### src/rtl/serial_adder_if.sv
// Handshake and data bundle for the bit-serial adder controller.
//   start, a, b, cin : request and operands, driven by the master
//   busy, done       : progress status and one-cycle completion pulse, driven by the slave
//   sum, cout        : registered result, driven by the slave
interface serial_adder_if #(
  parameter int unsigned WIDTH = 8
);
  logic             start;
  logic [WIDTH-1:0] a;
  logic [WIDTH-1:0] b;
  logic             cin;
  logic             busy;
  logic             done;
  logic [WIDTH-1:0] sum;
  logic             cout;

  modport master (
    output start, a, b, cin,
    input  busy, done, sum, cout
  );

  modport slave (
    input  start, a, b, cin,
    output busy, done, sum, cout
  );
endinterface

### src/rtl/serial_adder_ctrl.sv
// Bit-serial adder controller: adds two WIDTH-bit operands through a single
// 1-bit full adder cell, one bit per clock, LSB first.
//   clk   : rising-edge clock
//   rst_n : asynchronous active-low reset
//   bus   : slave side of serial_adder_if (start/a/b/cin in, busy/done/sum/cout out)
// An accepted request runs for WIDTH edges; the final edge publishes
// {cout, sum} = a + b + cin and pulses done for one cycle.
module serial_adder_ctrl #(
  parameter int unsigned WIDTH = 8
) (
  input  logic           clk,
  input  logic           rst_n,
  serial_adder_if.slave  bus
);

  localparam int unsigned CntW = (WIDTH > 1) ? $clog2(WIDTH) : 1;

  typedef enum logic [0:0] {StIdle, StRun} state_e;

  state_e state_q, state_d;

  logic [WIDTH-1:0] a_sh_q, a_sh_d;
  logic [WIDTH-1:0] b_sh_q, b_sh_d;
  logic [WIDTH-1:0] psum_q, psum_d;
  logic [WIDTH-1:0] sum_q, sum_d;
  logic             carry_q, carry_d;
  logic             cout_q, cout_d;
  logic             done_q, done_d;
  logic [CntW-1:0]  cnt_q, cnt_d;

  logic fa_s, fa_c;
  logic last_bit;
  logic accept;

  // The single full adder cell fed from the low bits of the shift registers.
  assign fa_s = a_sh_q[0] ^ b_sh_q[0] ^ carry_q;
  assign fa_c = (a_sh_q[0] & b_sh_q[0]) | (a_sh_q[0] & carry_q) | (b_sh_q[0] & carry_q);

  assign last_bit = (cnt_q == CntW'(WIDTH - 1));
  assign accept   = (state_q == StIdle) && bus.start;

  // State register.
  always_ff @(posedge clk or negedge rst_n) begin
    if (!rst_n) begin
      state_q <= StIdle;
    end else begin
      state_q <= state_d;
    end
  end

  // Next-state logic.
  always_comb begin
    state_d = StIdle;
    unique case (state_q)
      StIdle:  state_d = bus.start ? StRun : StIdle;
      StRun:   state_d = last_bit ? StIdle : StRun;
      default: state_d = StIdle;
    endcase
  end

  // Datapath next-state: load on accept, shift one bit per RUN edge.
  always_comb begin
    a_sh_d  = a_sh_q;
    b_sh_d  = b_sh_q;
    psum_d  = psum_q;
    carry_d = carry_q;
    cnt_d   = cnt_q;
    sum_d   = sum_q;
    cout_d  = cout_q;
    done_d  = 1'b0;
    if (accept) begin
      a_sh_d  = bus.a;
      b_sh_d  = bus.b;
      carry_d = bus.cin;
      cnt_d   = '0;
      psum_d  = '0;
    end else if (state_q == StRun) begin
      a_sh_d  = a_sh_q >> 1;
      b_sh_d  = b_sh_q >> 1;
      // Sum bits enter at the top so bit 0 lands in place after WIDTH shifts.
      psum_d  = {fa_s, psum_q[WIDTH-1:1]};
      carry_d = fa_c;
      cnt_d   = cnt_q + CntW'(1);
      if (last_bit) begin
        sum_d  = psum_d;
        cout_d = fa_c;
        done_d = 1'b1;
      end
    end
  end

  always_ff @(posedge clk or negedge rst_n) begin
    if (!rst_n) begin
      a_sh_q  <= '0;
      b_sh_q  <= '0;
      psum_q  <= '0;
      carry_q <= 1'b0;
      cnt_q   <= '0;
      sum_q   <= '0;
      cout_q  <= 1'b0;
      done_q  <= 1'b0;
    end else begin
      a_sh_q  <= a_sh_d;
      b_sh_q  <= b_sh_d;
      psum_q  <= psum_d;
      carry_q <= carry_d;
      cnt_q   <= cnt_d;
      sum_q   <= sum_d;
      cout_q  <= cout_d;
      done_q  <= done_d;
    end
  end

  // Outputs come straight from registers.
  always_comb begin
    bus.busy = (state_q == StRun);
    bus.done = done_q;
    bus.sum  = sum_q;
    bus.cout = cout_q;
  end

endmodule

### src/flat_wrapper.sv
// flat-port wrapper written by rule: the top's interface ports become plain ports
module serial_adder_ctrl_flat 
#(
  parameter int unsigned WIDTH = 8
)
  (clk, rst_n, bus_start, bus_a, bus_b, bus_cin, bus_busy, bus_done, bus_sum, bus_cout);
  serial_adder_if #(.WIDTH(WIDTH)) bus_i ();
  input  logic clk;
  input  logic rst_n;
  input wire logic [$bits(bus_i.start)-1:0] bus_start;
  input wire logic [$bits(bus_i.a)-1:0] bus_a;
  input wire logic [$bits(bus_i.b)-1:0] bus_b;
  input wire logic [$bits(bus_i.cin)-1:0] bus_cin;
  output wire logic [$bits(bus_i.busy)-1:0] bus_busy;
  output wire logic [$bits(bus_i.done)-1:0] bus_done;
  output wire logic [$bits(bus_i.sum)-1:0] bus_sum;
  output wire logic [$bits(bus_i.cout)-1:0] bus_cout;
  assign bus_i.start = bus_start;
  assign bus_i.a = bus_a;
  assign bus_i.b = bus_b;
  assign bus_i.cin = bus_cin;
  assign bus_busy = bus_i.busy;
  assign bus_done = bus_i.done;
  assign bus_sum = bus_i.sum;
  assign bus_cout = bus_i.cout;
  serial_adder_ctrl #(.WIDTH(WIDTH)) u_core (.clk(clk), .rst_n(rst_n), .bus(bus_i));
endmodule
### config.mk
export PLATFORM = asap7
export DESIGN_NAME = serial_adder_ctrl_flat
export DESIGN_NICKNAME = d
export VERILOG_FILES = /design/src/rtl/serial_adder_if.sv /design/src/rtl/serial_adder_ctrl.sv /design/src/flat_wrapper.sv
export SDC_FILE = /design/constraint.sdc
export NUM_CORES = 1
export LEC_CHECK = 0
export BUFFER_PORTS_ARGS = -buffer_cell BUFx2_ASAP7_75t_R
export CAP_MARGIN = 20
export CORE_MARGIN = 0.5
export CORE_UTILIZATION = 40
export CORNER = WC
export DETAILED_ROUTE_END_ITERATION = 16
export PLACE_DENSITY_LB_ADDON = 0.12
export SLEW_MARGIN = 15
export SYNTH_ARGS = -nofsm -noshare
export SYNTH_HDL_FRONTEND = slang
export SYNTH_SLANG_ARGS = --single-unit
### constraint.sdc
# times in ps, capacitances in fF
create_clock -name clk -period 735 [get_ports clk]
set_clock_uncertainty 10 [all_clocks]
set_input_delay 36.75 -clock clk [delete_from_list [all_inputs] [get_ports clk]]
set_output_delay 36.75 -clock clk [all_outputs]
set_load 2 [all_outputs]
==> flow_summary_export.csv, run 1 <==
group,metric,value,unit
die,die_h,9.11,um
drt,detail_route.wl_per_cell,1.35,um
final_layout,nets,272,
global_route,grt_pass1_vias,1614,
synthesis,avgSynthCellArea,0.161,um^2
die,die_area,83.0,um^2
final_layout,diodes,0,
power,internal_power,0.146,mW
clocking,cts_tree,"built",
sta,setup_violations,0,
power,p_seq_share,45.5,%
clocking,cts.sinks,38,
synthesis,ys.flop_type,"DFFASRHQNx1",
critical_path,cpPeakStageDelay,196,ps
sta,hold_viol_final,0,
clocking,ctsLongestPathBuffers,2,
synthesis,synth_top_cell_area_share,54.7,%
final_layout,instances_no_fill,310,
final_layout,syn2layout_area_growth,28.1,%
power,pwr-share-comb,41.0,%
global_route,grt_usage,6.79,%
drt,drcViolationCount,0,
power,power.leakage,289,nW
synthesis,synth.cell_area,26.3,um^2
sta,slew_viol_final,0,
critical_path,path_delay_family,"buffers and inverters",
power,irDropWorstVdd,0.00138,V
critical_path,crit_fanout,26,
status,status,"completed",
sta,fin_tns_setup,0,ps
placement,dp_hpwl,280,um
clocking,clkTransAtPathRegs,53,ps
power,fin_total_pwr,0.228,mW
clocking,cts_resized,0,
synthesis,netlist-cell-type-count,23,
power,p_clk_share,13.5,%
final_layout,final_cell_mix,"58 x BUFx2, 38 x DFFASRHQNx1, 38 x TIEHIx1",
clocking,cts-htree-levels,2,
drt,wirelength,418,um
critical_path,path_cells,"INVx2, BUFx2",
clocking,clk_latency,80,ps
drt,drt_iter0_markers,35,
sta,tightest_slew,239,ps
sta,slew_headroom,25.3,%
critical_path,cp.required,688,ps
sta,period_share,73.4,%
synthesis,synth-seq-cells,38,
final_layout,drive_gt1_share,38.5,%
sta,fmax,1850,MHz
critical_path,cp-end-kind,"primary output",
job,max_cap_viol_count,0,
drt,dr_wl_m3,223,um
critical_path,crit_arrival,492,ps
placement,finalWeightedCongestion,0.501,
placement,placed_cells,278,
placement,portBuffers,30,
synthesis,synthArstFlopShare,100,%
synthesis,synthTopCellsByArea,"DFFASRHQNx1 55%, AOI21x1 10%, OA211x2 7.1%",
synthesis,ys_warn_count,1,
final_layout,layout_commonest_cell,"BUFx2",
power,p_sw_share,35.9,%
sta,fin_crit,539,ps
critical_path,path_class,"flip-flop to primary output",
drt,wl_m4,28,um
global_route,grt_pass1_wl,698,um
clocking,cts_root_buf,"BUFx2",
drt,ant_nets,0,
critical_path,slowest_stage,"DFFASRHQNx1",
drt,vias,1747,
power,net-switching-power,0.0817,mW
drt,wl_m2,154,um
power,p_per_area,6750,mW/mm^2
critical_path,crit_buf_inv,2,
min_path,min_path_type,"input pin to flip-flop",
die,fp.coreArea,63.0,um^2
die,rows,29,
drt,dr.pass1.iters,3,
drt,post_drt_via_cell_ratio,5.64,
synthesis,yosysTopAreaCell,"DFFASRHQNx1",
die,start_util,41.8,%
synthesis,synth_seq_area_share,54.7,%
die,io_pins,31,
critical_path,critPathLaunchType,"flip-flop",
global_route,grt_max_degree,39,
die,die_w,9.11,um
sta,rsz0062_at_grt,"false",
global_route,gr-total-overflow,0,
synthesis,syn_inst,164,
clocking,cts_buffers,5,
-- repair_timing --
item                      CTS  global route
hold buffers               17             5
setup buffers               0             0
hold endpoints to repair   54            12
-- worst paths after layout --
kind	from	end	slack, ps	cells past startpoint
worst max register to register	u_core.bus.busy	u_core.psum_q[3]	263	3
worst min-delay path	bus_b[7]	u_core.b_sh_q[7]	13	3
worst min register to register	u_core.b_sh_q[2]	u_core.b_sh_q[1]	69	1
min in group asynchronous	rst_n	u_core.carry_q	24	5
max in group asynchronous	rst_n	u_core.a_sh_q[7]	562	7
worst max-delay path	u_core.bus.busy	bus_busy	196	2
-- Yosys cell counts, drive strengths merged, types with 2 or more instances --
library cell / number
OAI21: 7
NAND2: 18
BUF: 12
DFFASRHQN: 38
INV: 18
OA211: 16
OA21: 3
AND3: 2
AO21: 3
OR3: 8
AND2: 9
AOI21: 23
-- through the flow --
stage	utilization [%]	area [um^2]	hold slack, ps	setup WS, ps
floorplan	-	27.9	-1.50	413
global placement	49.0	30.9	69.0	275
detailed placement	49.0	30.9	70.8	266
CTS	52.3	33.0	0.0152	191
global route	53.5	33.7	3.63	167
finish	53.5	33.7	12.8	196
-- power by group through the flow --
| stage | sequential [mW] | clock (mW) | combinational [mW] |
|---|---|---|---|
| global route | 0.106 | 0.0328 | 0.0988 |
| detailed placement | 0.106 | 0 | 0.0919 |
| finish | 0.104 | 0.0306 | 0.0934 |
| CTS | 0.104 | 0.0315 | 0.0934 |
| floorplan | 0.0992 | 0 | 0.0820 |
| global placement | 0.105 | 0 | 0.0909 |
-- sequential cells by signal, summed over array words and instances (netlist names) --
register	flops
u_core.a_sh_q	8
u_core.b_sh_q	8
u_core.bus.busy	1
u_core.bus.cout	1
u_core.bus.done	1
u_core.bus.sum	8
u_core.carry_q	1
u_core.cnt_q	3
u_core.psum_q	7
-- worst register-to-register path: stages (launching register included) --
cell         delay [ps]
DFFASRHQNx1         196
INVx2               142
OR3x1                81
OAI21x1              14
-- routing by layer --
| layer | vias to the layer above | track usage, % | share of wire, % |
|---|---|---|---|
| M1 | 676 | - | - |
| M2 | 971 | 14.4 | 37 |
| M3 | 80 | 14.1 | 53 |
| M4 | 20 | 2.21 | 6.7 |
| M5 | 0 | 2.47 | 2.9 |
| M6 | 0 | 0 | 0 |
| M7 | - | 0 | 0 |
-- final cells by class --
class / count / area (um^2)
Clock buffer: 7 / 0.773
Clock inverter: 1 / 0.0729
Fill cell: 338 / 29.3
Inverter: 18 / 0.831
Multi-Input combinational cell: 95 / 10.0
Sequential cell: 38 / 14.4
Tap cell: 58 / 1.69
Tie cell: 38 / 1.66
Timing Repair Buffer: 55 / 4.24
-- cell families (layout without fill, tap and decap cells) --
group | after synthesis | count (layout) | share of synthesized area, %
compound gates | 53 | 53 | 23.4
xor+xnor | 1 | 1 | 0.609
simple gates | 40 | 40 | 13.3
other cells | 1 | 38 | 0.166
flops | 38 | 38 | 54.7
fa+ha+maj | 1 | 1 | 0.775
buf+inv | 30 | 81 | 6.98
(Power assumes the default switching activity.)
==> inputs of run 2 (changes only) <==
- ABC_AREA: default -> 1
- clock period: 735 -> 490 ps (I/O delays scaled with it)
==> run 2 against run 1 <==
Clock-buffer cell count fell by 2. Register-to-register slack got worse by 180 ps. Clock power rose by 19%. Total power rose by 35%. Highest routed layer unchanged. Largest cell class unchanged. Critical path depth rose by 1.
==> flow_summary_export.csv, run 2 <==
group,metric,value,unit
critical_path,crit_buf_inv,3,
synthesis,synth.cell_area,30.2,um^2
synthesis,synthArstFlopShare,100,%
final_layout,seqCellArea,14.4,um^2
power,pwr-share-comb,50.8,%
die,die_area,93.8,um^2
synthesis,synth_commonest_cells,"38 x DFFASRHQNx1, 38 x INVx1, 21 x NAND2x1, 21 x NAND2x2, 15 x AOI22x1",
clocking,cts_resized,0,
synthesis,synthTopCellsByArea,"DFFASRHQNx1 48%, NAND2x2 10%, AOI22x1 7.2%",
final_layout,instances_no_fill,358,
placement,dp_hpwl,288,um
synthesis,ys_warn_count,1,
final_layout,syn2layout_area_growth,27.5,%
power,p_clk_share,11.9,%
die,start_util,40.4,%
final_layout,nets,314,
critical_path,r2r-start,"u_core.bus.busy",
die,die_h,9.68,um
drt,ant_nets,0,
die,io_pins,31,
critical_path,path_common_cell,"BUFx2",
synthesis,ys.flop_type,"DFFASRHQNx1",
synthesis,synth_seq_area_share,47.8,%
die,rows,32,
global_route,gr-total-overflow,0,
die,fp.coreArea,74.6,um^2
clocking,clk_latency,81,ps
critical_path,slowest_stage,"DFFASRHQNx1",
drt,dr.pass1.iters,3,
clocking,hold_buffers,36,
critical_path,crit_start,"u_core.bus.busy",
final_layout,final_cell_mix,"77 x BUFx2, 38 x INVx1, 38 x DFFASRHQNx1, 38 x TIEHIx1",
clocking,cts_buffers,5,
min_path,min_path_type,"input pin to flip-flop",
sta,fin_tns_setup,0,ps
clocking,clkTransAtPathRegs,58,ps
sta,tightest_slew,194,ps
power,net-switching-power,0.135,mW
sta,slew_viol_final,0,
placement,finalWeightedCongestion,0.509,
power,p_per_area,7960,mW/mm^2
drt,post_drt_via_cell_ratio,5.11,
clocking,postCtsSetupBuffers,0,
power,p_seq_share,37.3,%
final_layout,multi_input_area,12.4,um^2
critical_path,path_delay_family,"buffers and inverters",
final_layout,diodes,0,
drt,drt_iter0_markers,11,
critical_path,critPathLaunchType,"flip-flop",
clocking,cts.sinks,38,
global_route,grt_max_degree,39,
clocking,cts_root_buf,"BUFx2",
critical_path,path_cells,"INVx6, BUFx2, BUFx2",
power,fin_total_pwr,0.306,mW
final_layout,drive_gt1_share,41.5,%
sta,fin_crit,467,ps
critical_path,crit_fanout,23,
drt,wirelength,420,um
clocking,cts_tree,"built",
critical_path,cp.required,456,ps
power,irDropWorstVdd,0.00211,V
job,max_cap_viol_count,0,
synthesis,avgSynthCellArea,0.164,um^2
sta,fmax,2140,MHz
placement,placed_cells,309,
critical_path,cpPeakStageDelay,155,ps
final_layout,layout_commonest_cell,"BUFx2",
drt,detail_route.wl_per_cell,1.17,um
sta,hold_viol_final,0,
global_route,grt_usage,6.49,%
min_path,hold_start,"bus_a[7]",
drt,vias,1831,
sta,period_share,95.3,%
placement,portBuffers,30,
die,die_w,9.68,um
global_route,grt_pass1_wl,755,um
synthesis,netlist-cell-type-count,24,
sta,rsz0062_at_grt,"false",
synthesis,synth-seq-cells,38,
critical_path,crit_arrival,433,ps
clocking,cts-htree-levels,2,
drt,drcViolationCount,0,
synthesis,yosysTopAreaCell,"DFFASRHQNx1",
final_layout,fillers,444,
sta,slew_headroom,39.5,%
power,power.leakage,327,nW
clocking,ctsLongestPathBuffers,2,
power,internal_power,0.171,mW
power,p_sw_share,44.0,%
critical_path,path_class,"flip-flop to primary output",
critical_path,cp-end-kind,"primary output",
synthesis,synth_top_cell_area_share,47.8,%
status,status,"completed",
synthesis,syn_inst,184,
global_route,grt_pass1_vias,1816,
sta,setup_violations,0,
run 2: cell types whose count changed in the layout (fill, tap and decap cells not counted), moves of 7 or more:
cell / before / now
INVx1: 15 / 38
AOI21x1: 23 / 1
NAND2x2: 0 / 21
BUFx2: 58 / 77
OA211x2: 16 / 0
AOI22x1: 0 / 15
AO22x2: 0 / 9
NAND3x1: 0 / 9
OR3x1: 8 / 0
AND2x2: 9 / 2
run 2: per-layer routing:
layer	wire length (um)	part of all wire (%)	track usage [%]
M4	22	5.2	1.94
M7	0	0	0
M5	12	2.9	2.25
M2	170	40	14.5
M3	214	51	13.0
M6	0	0	0
run 2: power by group through the flow:
stage	Clock (mW)	Sequential, mW	Combinational [mW]
3_3_place_gp	0	0.117	0.152
5_1_grt	0.0392	0.116	0.166
6_report	0.0363	0.114	0.156
3_5_place_dp	0	0.117	0.153
2_1_floorplan	0	0.112	0.145
4_1_cts	0.0375	0.115	0.156
run 2: final timing paths:
kind                                          end  slack [ps]  depth (start not counted)
max in group asynchronous        u_core.a_sh_q[0]         404                          5
worst max-delay path                     bus_busy          23                          3
worst min register to register   u_core.b_sh_q[5]          84                          3
worst max register to register   u_core.a_sh_q[5]          88                          4
min in group asynchronous       u_core.bus.sum[6]          16                          5
worst min-delay path             u_core.a_sh_q[7]           5                          4
run 2: tightest hold or removal path, delay by kind of cell:
family / cells / cell delay (ps)
AO/OA/AOI/OAI: 1 / 29
buffers and inverters: 3 / 75
run 2: logic make-up after synthesis:
group	count (synthesis)	share of synthesized area (%)
buffers and inverters	50	11.0
and+or+nand+nor	58	24.3
adders and majority gates	1	0.677
other	1	0.145
DFF	38	47.8
AOI/OAI and AO/OA	36	16.1
run 2: stage by stage:
step / cell area (um^2) / utilization, % / hold slack (ps) / setup slack [ps]
finish: 38.5 / 51.5 / 4.81 / 22.8
global route: 38.5 / 51.5 / 0.254 / 2.58
CTS: 37.9 / 50.7 / 0.615 / 16.2
detailed placement: 34.6 / 46.4 / 50.0 / 95.0
global placement: 34.6 / 46.4 / 49.9 / 98.8
floorplan: 31.8 / - / -13.7 / 182
run 2: final cells by class:
type | instances | share of cell area [%]
inverter | 41 | 4.96
sequential | 38 | 37.4
clock buffer | 5 | 0.947
clock inverter | 3 | 0.644
tie | 38 | 4.32
multi-input combinational | 95 | 32.2
timing repair buffer | 74 | 14.6
tap | 64 | 4.85
==> inputs of run 3 (changes only) <==
- HOLD_SLACK_MARGIN: default -> 10.0
- clock period: 490 -> 510 ps (I/O delays scaled with it)
==> run 3 against run 2 <==
Critical path depth unchanged. Total power up 0.52%. Sequential share of layout area down 0.87 points. Worst setup slack worse by 1.5 ps. Global-route usage up 0.37 points. Clock-buffer cell count up 3. Utilization up 1.2 points. Hold slack better by 9.1 ps. Critical path type unchanged. Critical endpoint unchanged. Largest cell class unchanged. Largest power group unchanged.
==> flow_summary_export.csv, run 3 (synthesis gave the netlist of run 2 again) <==
group,metric,value,unit
status,status,"completed",
die,io_pins,31,
die,rows,32,
critical_path,crit_cells,3,
clocking,hold_buffers,50,
sta,slew_headroom,39.3,%
power,irDropWorstVdd,0.00186,V
global_route,grt_pass1_vias,1809,
job,max_cap_viol_count,0,
placement,finalWeightedCongestion,0.510,
clocking,postCtsSetupBuffers,0,
drt,wirelength,444,um
drt,post_drt_via_cell_ratio,5.08,
power,power.leakage,342,nW
sta,hold_viol_final,0,
clocking,clk_latency,77,ps
placement,dp_hpwl,300,um
critical_path,crit_start,"u_core.bus.busy",
drt,dr.pass1.iters,2,
sta,fmax,2050,MHz
global_route,gr-total-overflow,0,
global_route,grt_max_degree,27,
clocking,ctsLongestPathBuffers,2,
final_layout,final_cell_mix,"93 x BUFx2, 38 x INVx1, 38 x DFFASRHQNx1, 38 x TIEHIx1",
drt,drcViolationCount,0,
global_route,grt_usage,6.86,%
critical_path,rr_worst_depth,5,
final_layout,instances_no_fill,371,
sta,period_share,95.8,%
clocking,cts-htree-levels,2,
clocking,clkTransAtPathRegs,54,ps
die,start_util,40.4,%
die,fp.coreArea,74.6,um^2
sta,setup_violations,0,
critical_path,path_delay_family,"buffers and inverters",
sta,rsz0062_at_grt,"false",
sta,slew_viol_final,0,
sta,tightest_slew,194,ps
drt,detail_route.wl_per_cell,1.20,um
clocking,cts_resized,0,
global_route,grt_pass1_wl,788,um
final_layout,drive_gt1_share,44.0,%
critical_path,crit_arrival,453,ps
sta,fin_tns_setup,0,ps
critical_path,critPathLaunchType,"flip-flop",
critical_path,path_common_cell,"BUFx2",
critical_path,crit_fanout,23,
clocking,cts_root_buf,"BUFx2",
critical_path,slowest_stage,"DFFASRHQNx1",
die,die_w,9.68,um
drt,ant_nets,0,
clocking,cts_tree,"built",
final_layout,diodes,0,
sta,fin_crit,489,ps
clocking,cts_buffers,5,
critical_path,r2r-start,"u_core.bus.busy",
final_layout,syn2layout_area_growth,30.6,%
die,die_area,93.8,um^2
min_path,min_path_type,"input pin to flip-flop",
die,die_h,9.68,um
placement,placed_cells,309,
drt,vias,1884,
power,p_per_area,7820,mW/mm^2
critical_path,path_cells,"INVx6, BUFx2, BUFx2",
clocking,cts.sinks,38,
min_path,hold_start,"bus_a[6]",
critical_path,cpPeakStageDelay,167,ps
min_path,whs_path_depth,5,
critical_path,crit_buf_inv,3,
drt,drt_iter0_markers,12,
placement,portBuffers,30,
final_layout,layout_commonest_cell,"BUFx2",
critical_path,path_class,"flip-flop to primary output",
final_layout,nets,327,
critical_path,cp.required,475,ps
critical_path,cp-end-kind,"primary output",
## run 3: metal layers
layer | up-vias | wire (um) | global-route usage, % | part of all wire (%)
M1 | 773 | - | - | -
M2 | 1043 | 173 | 15.6 | 39
M3 | 50 | 236 | 13.9 | 53
M4 | 18 | 22 | 1.99 | 5.0
M5 | 0 | 11 | 1.97 | 2.5
M6 | 0 | 0 | 0 | 0
M7 | - | 0 | 0 | 0
## run 3: worst paths after layout
path	slack (ps)	end
hold reg to reg	84	u_core.bus.sum[7]
min in group asynchronous	32	u_core.bus.cout
hold / removal	14	u_core.a_sh_q[6]
setup / recovery	21	bus_busy
max in group asynchronous	380	u_core.bus.sum[3]
setup reg to reg	69	u_core.a_sh_q[5]
## run 3: per-stage QoR
step	setup slack, ps	util [%]	power [mW]	hold slack [ps]	area, um^2
2_1_floorplan	202	-	0.247	-12.7	31.8
3_3_place_gp	102	46.4	0.258	50.8	34.6
3_5_place_dp	99.0	46.4	0.259	51.2	34.6
4_1_cts	21.8	52.4	0.310	10.1	39.1
5_1_grt	7.22	52.8	0.322	10.2	39.4
6_report	21.3	52.8	0.308	13.9	39.4
## run 3: cell type report
| type | count | area, um^2 |
|---|---|---|
| multi-input combinational | 95 | 12.4 |
| inverter | 41 | 1.91 |
| clock buffer | 8 | 0.816 |
| timing repair buffer | 87 | 6.34 |
| tie | 38 | 1.66 |
| sequential | 38 | 14.4 |
| tap | 64 | 1.87 |
| fill | 406 | 35.3 |
## run 3: power breakdown
group	internal, mW	switching [mW]	total (mW)
Sequential	0.0978	0.0127	0.111
Clock	0.0209	0.0216	0.0425
Combinational	0.0605	0.0942	0.155
Total	0.179	0.128	0.308
## run 3: worst min-delay path: stages
cell     delay [ps]
BUFx2            23
BUFx2            26
BUFx2            27
NAND2x1          17
NAND2x1          14
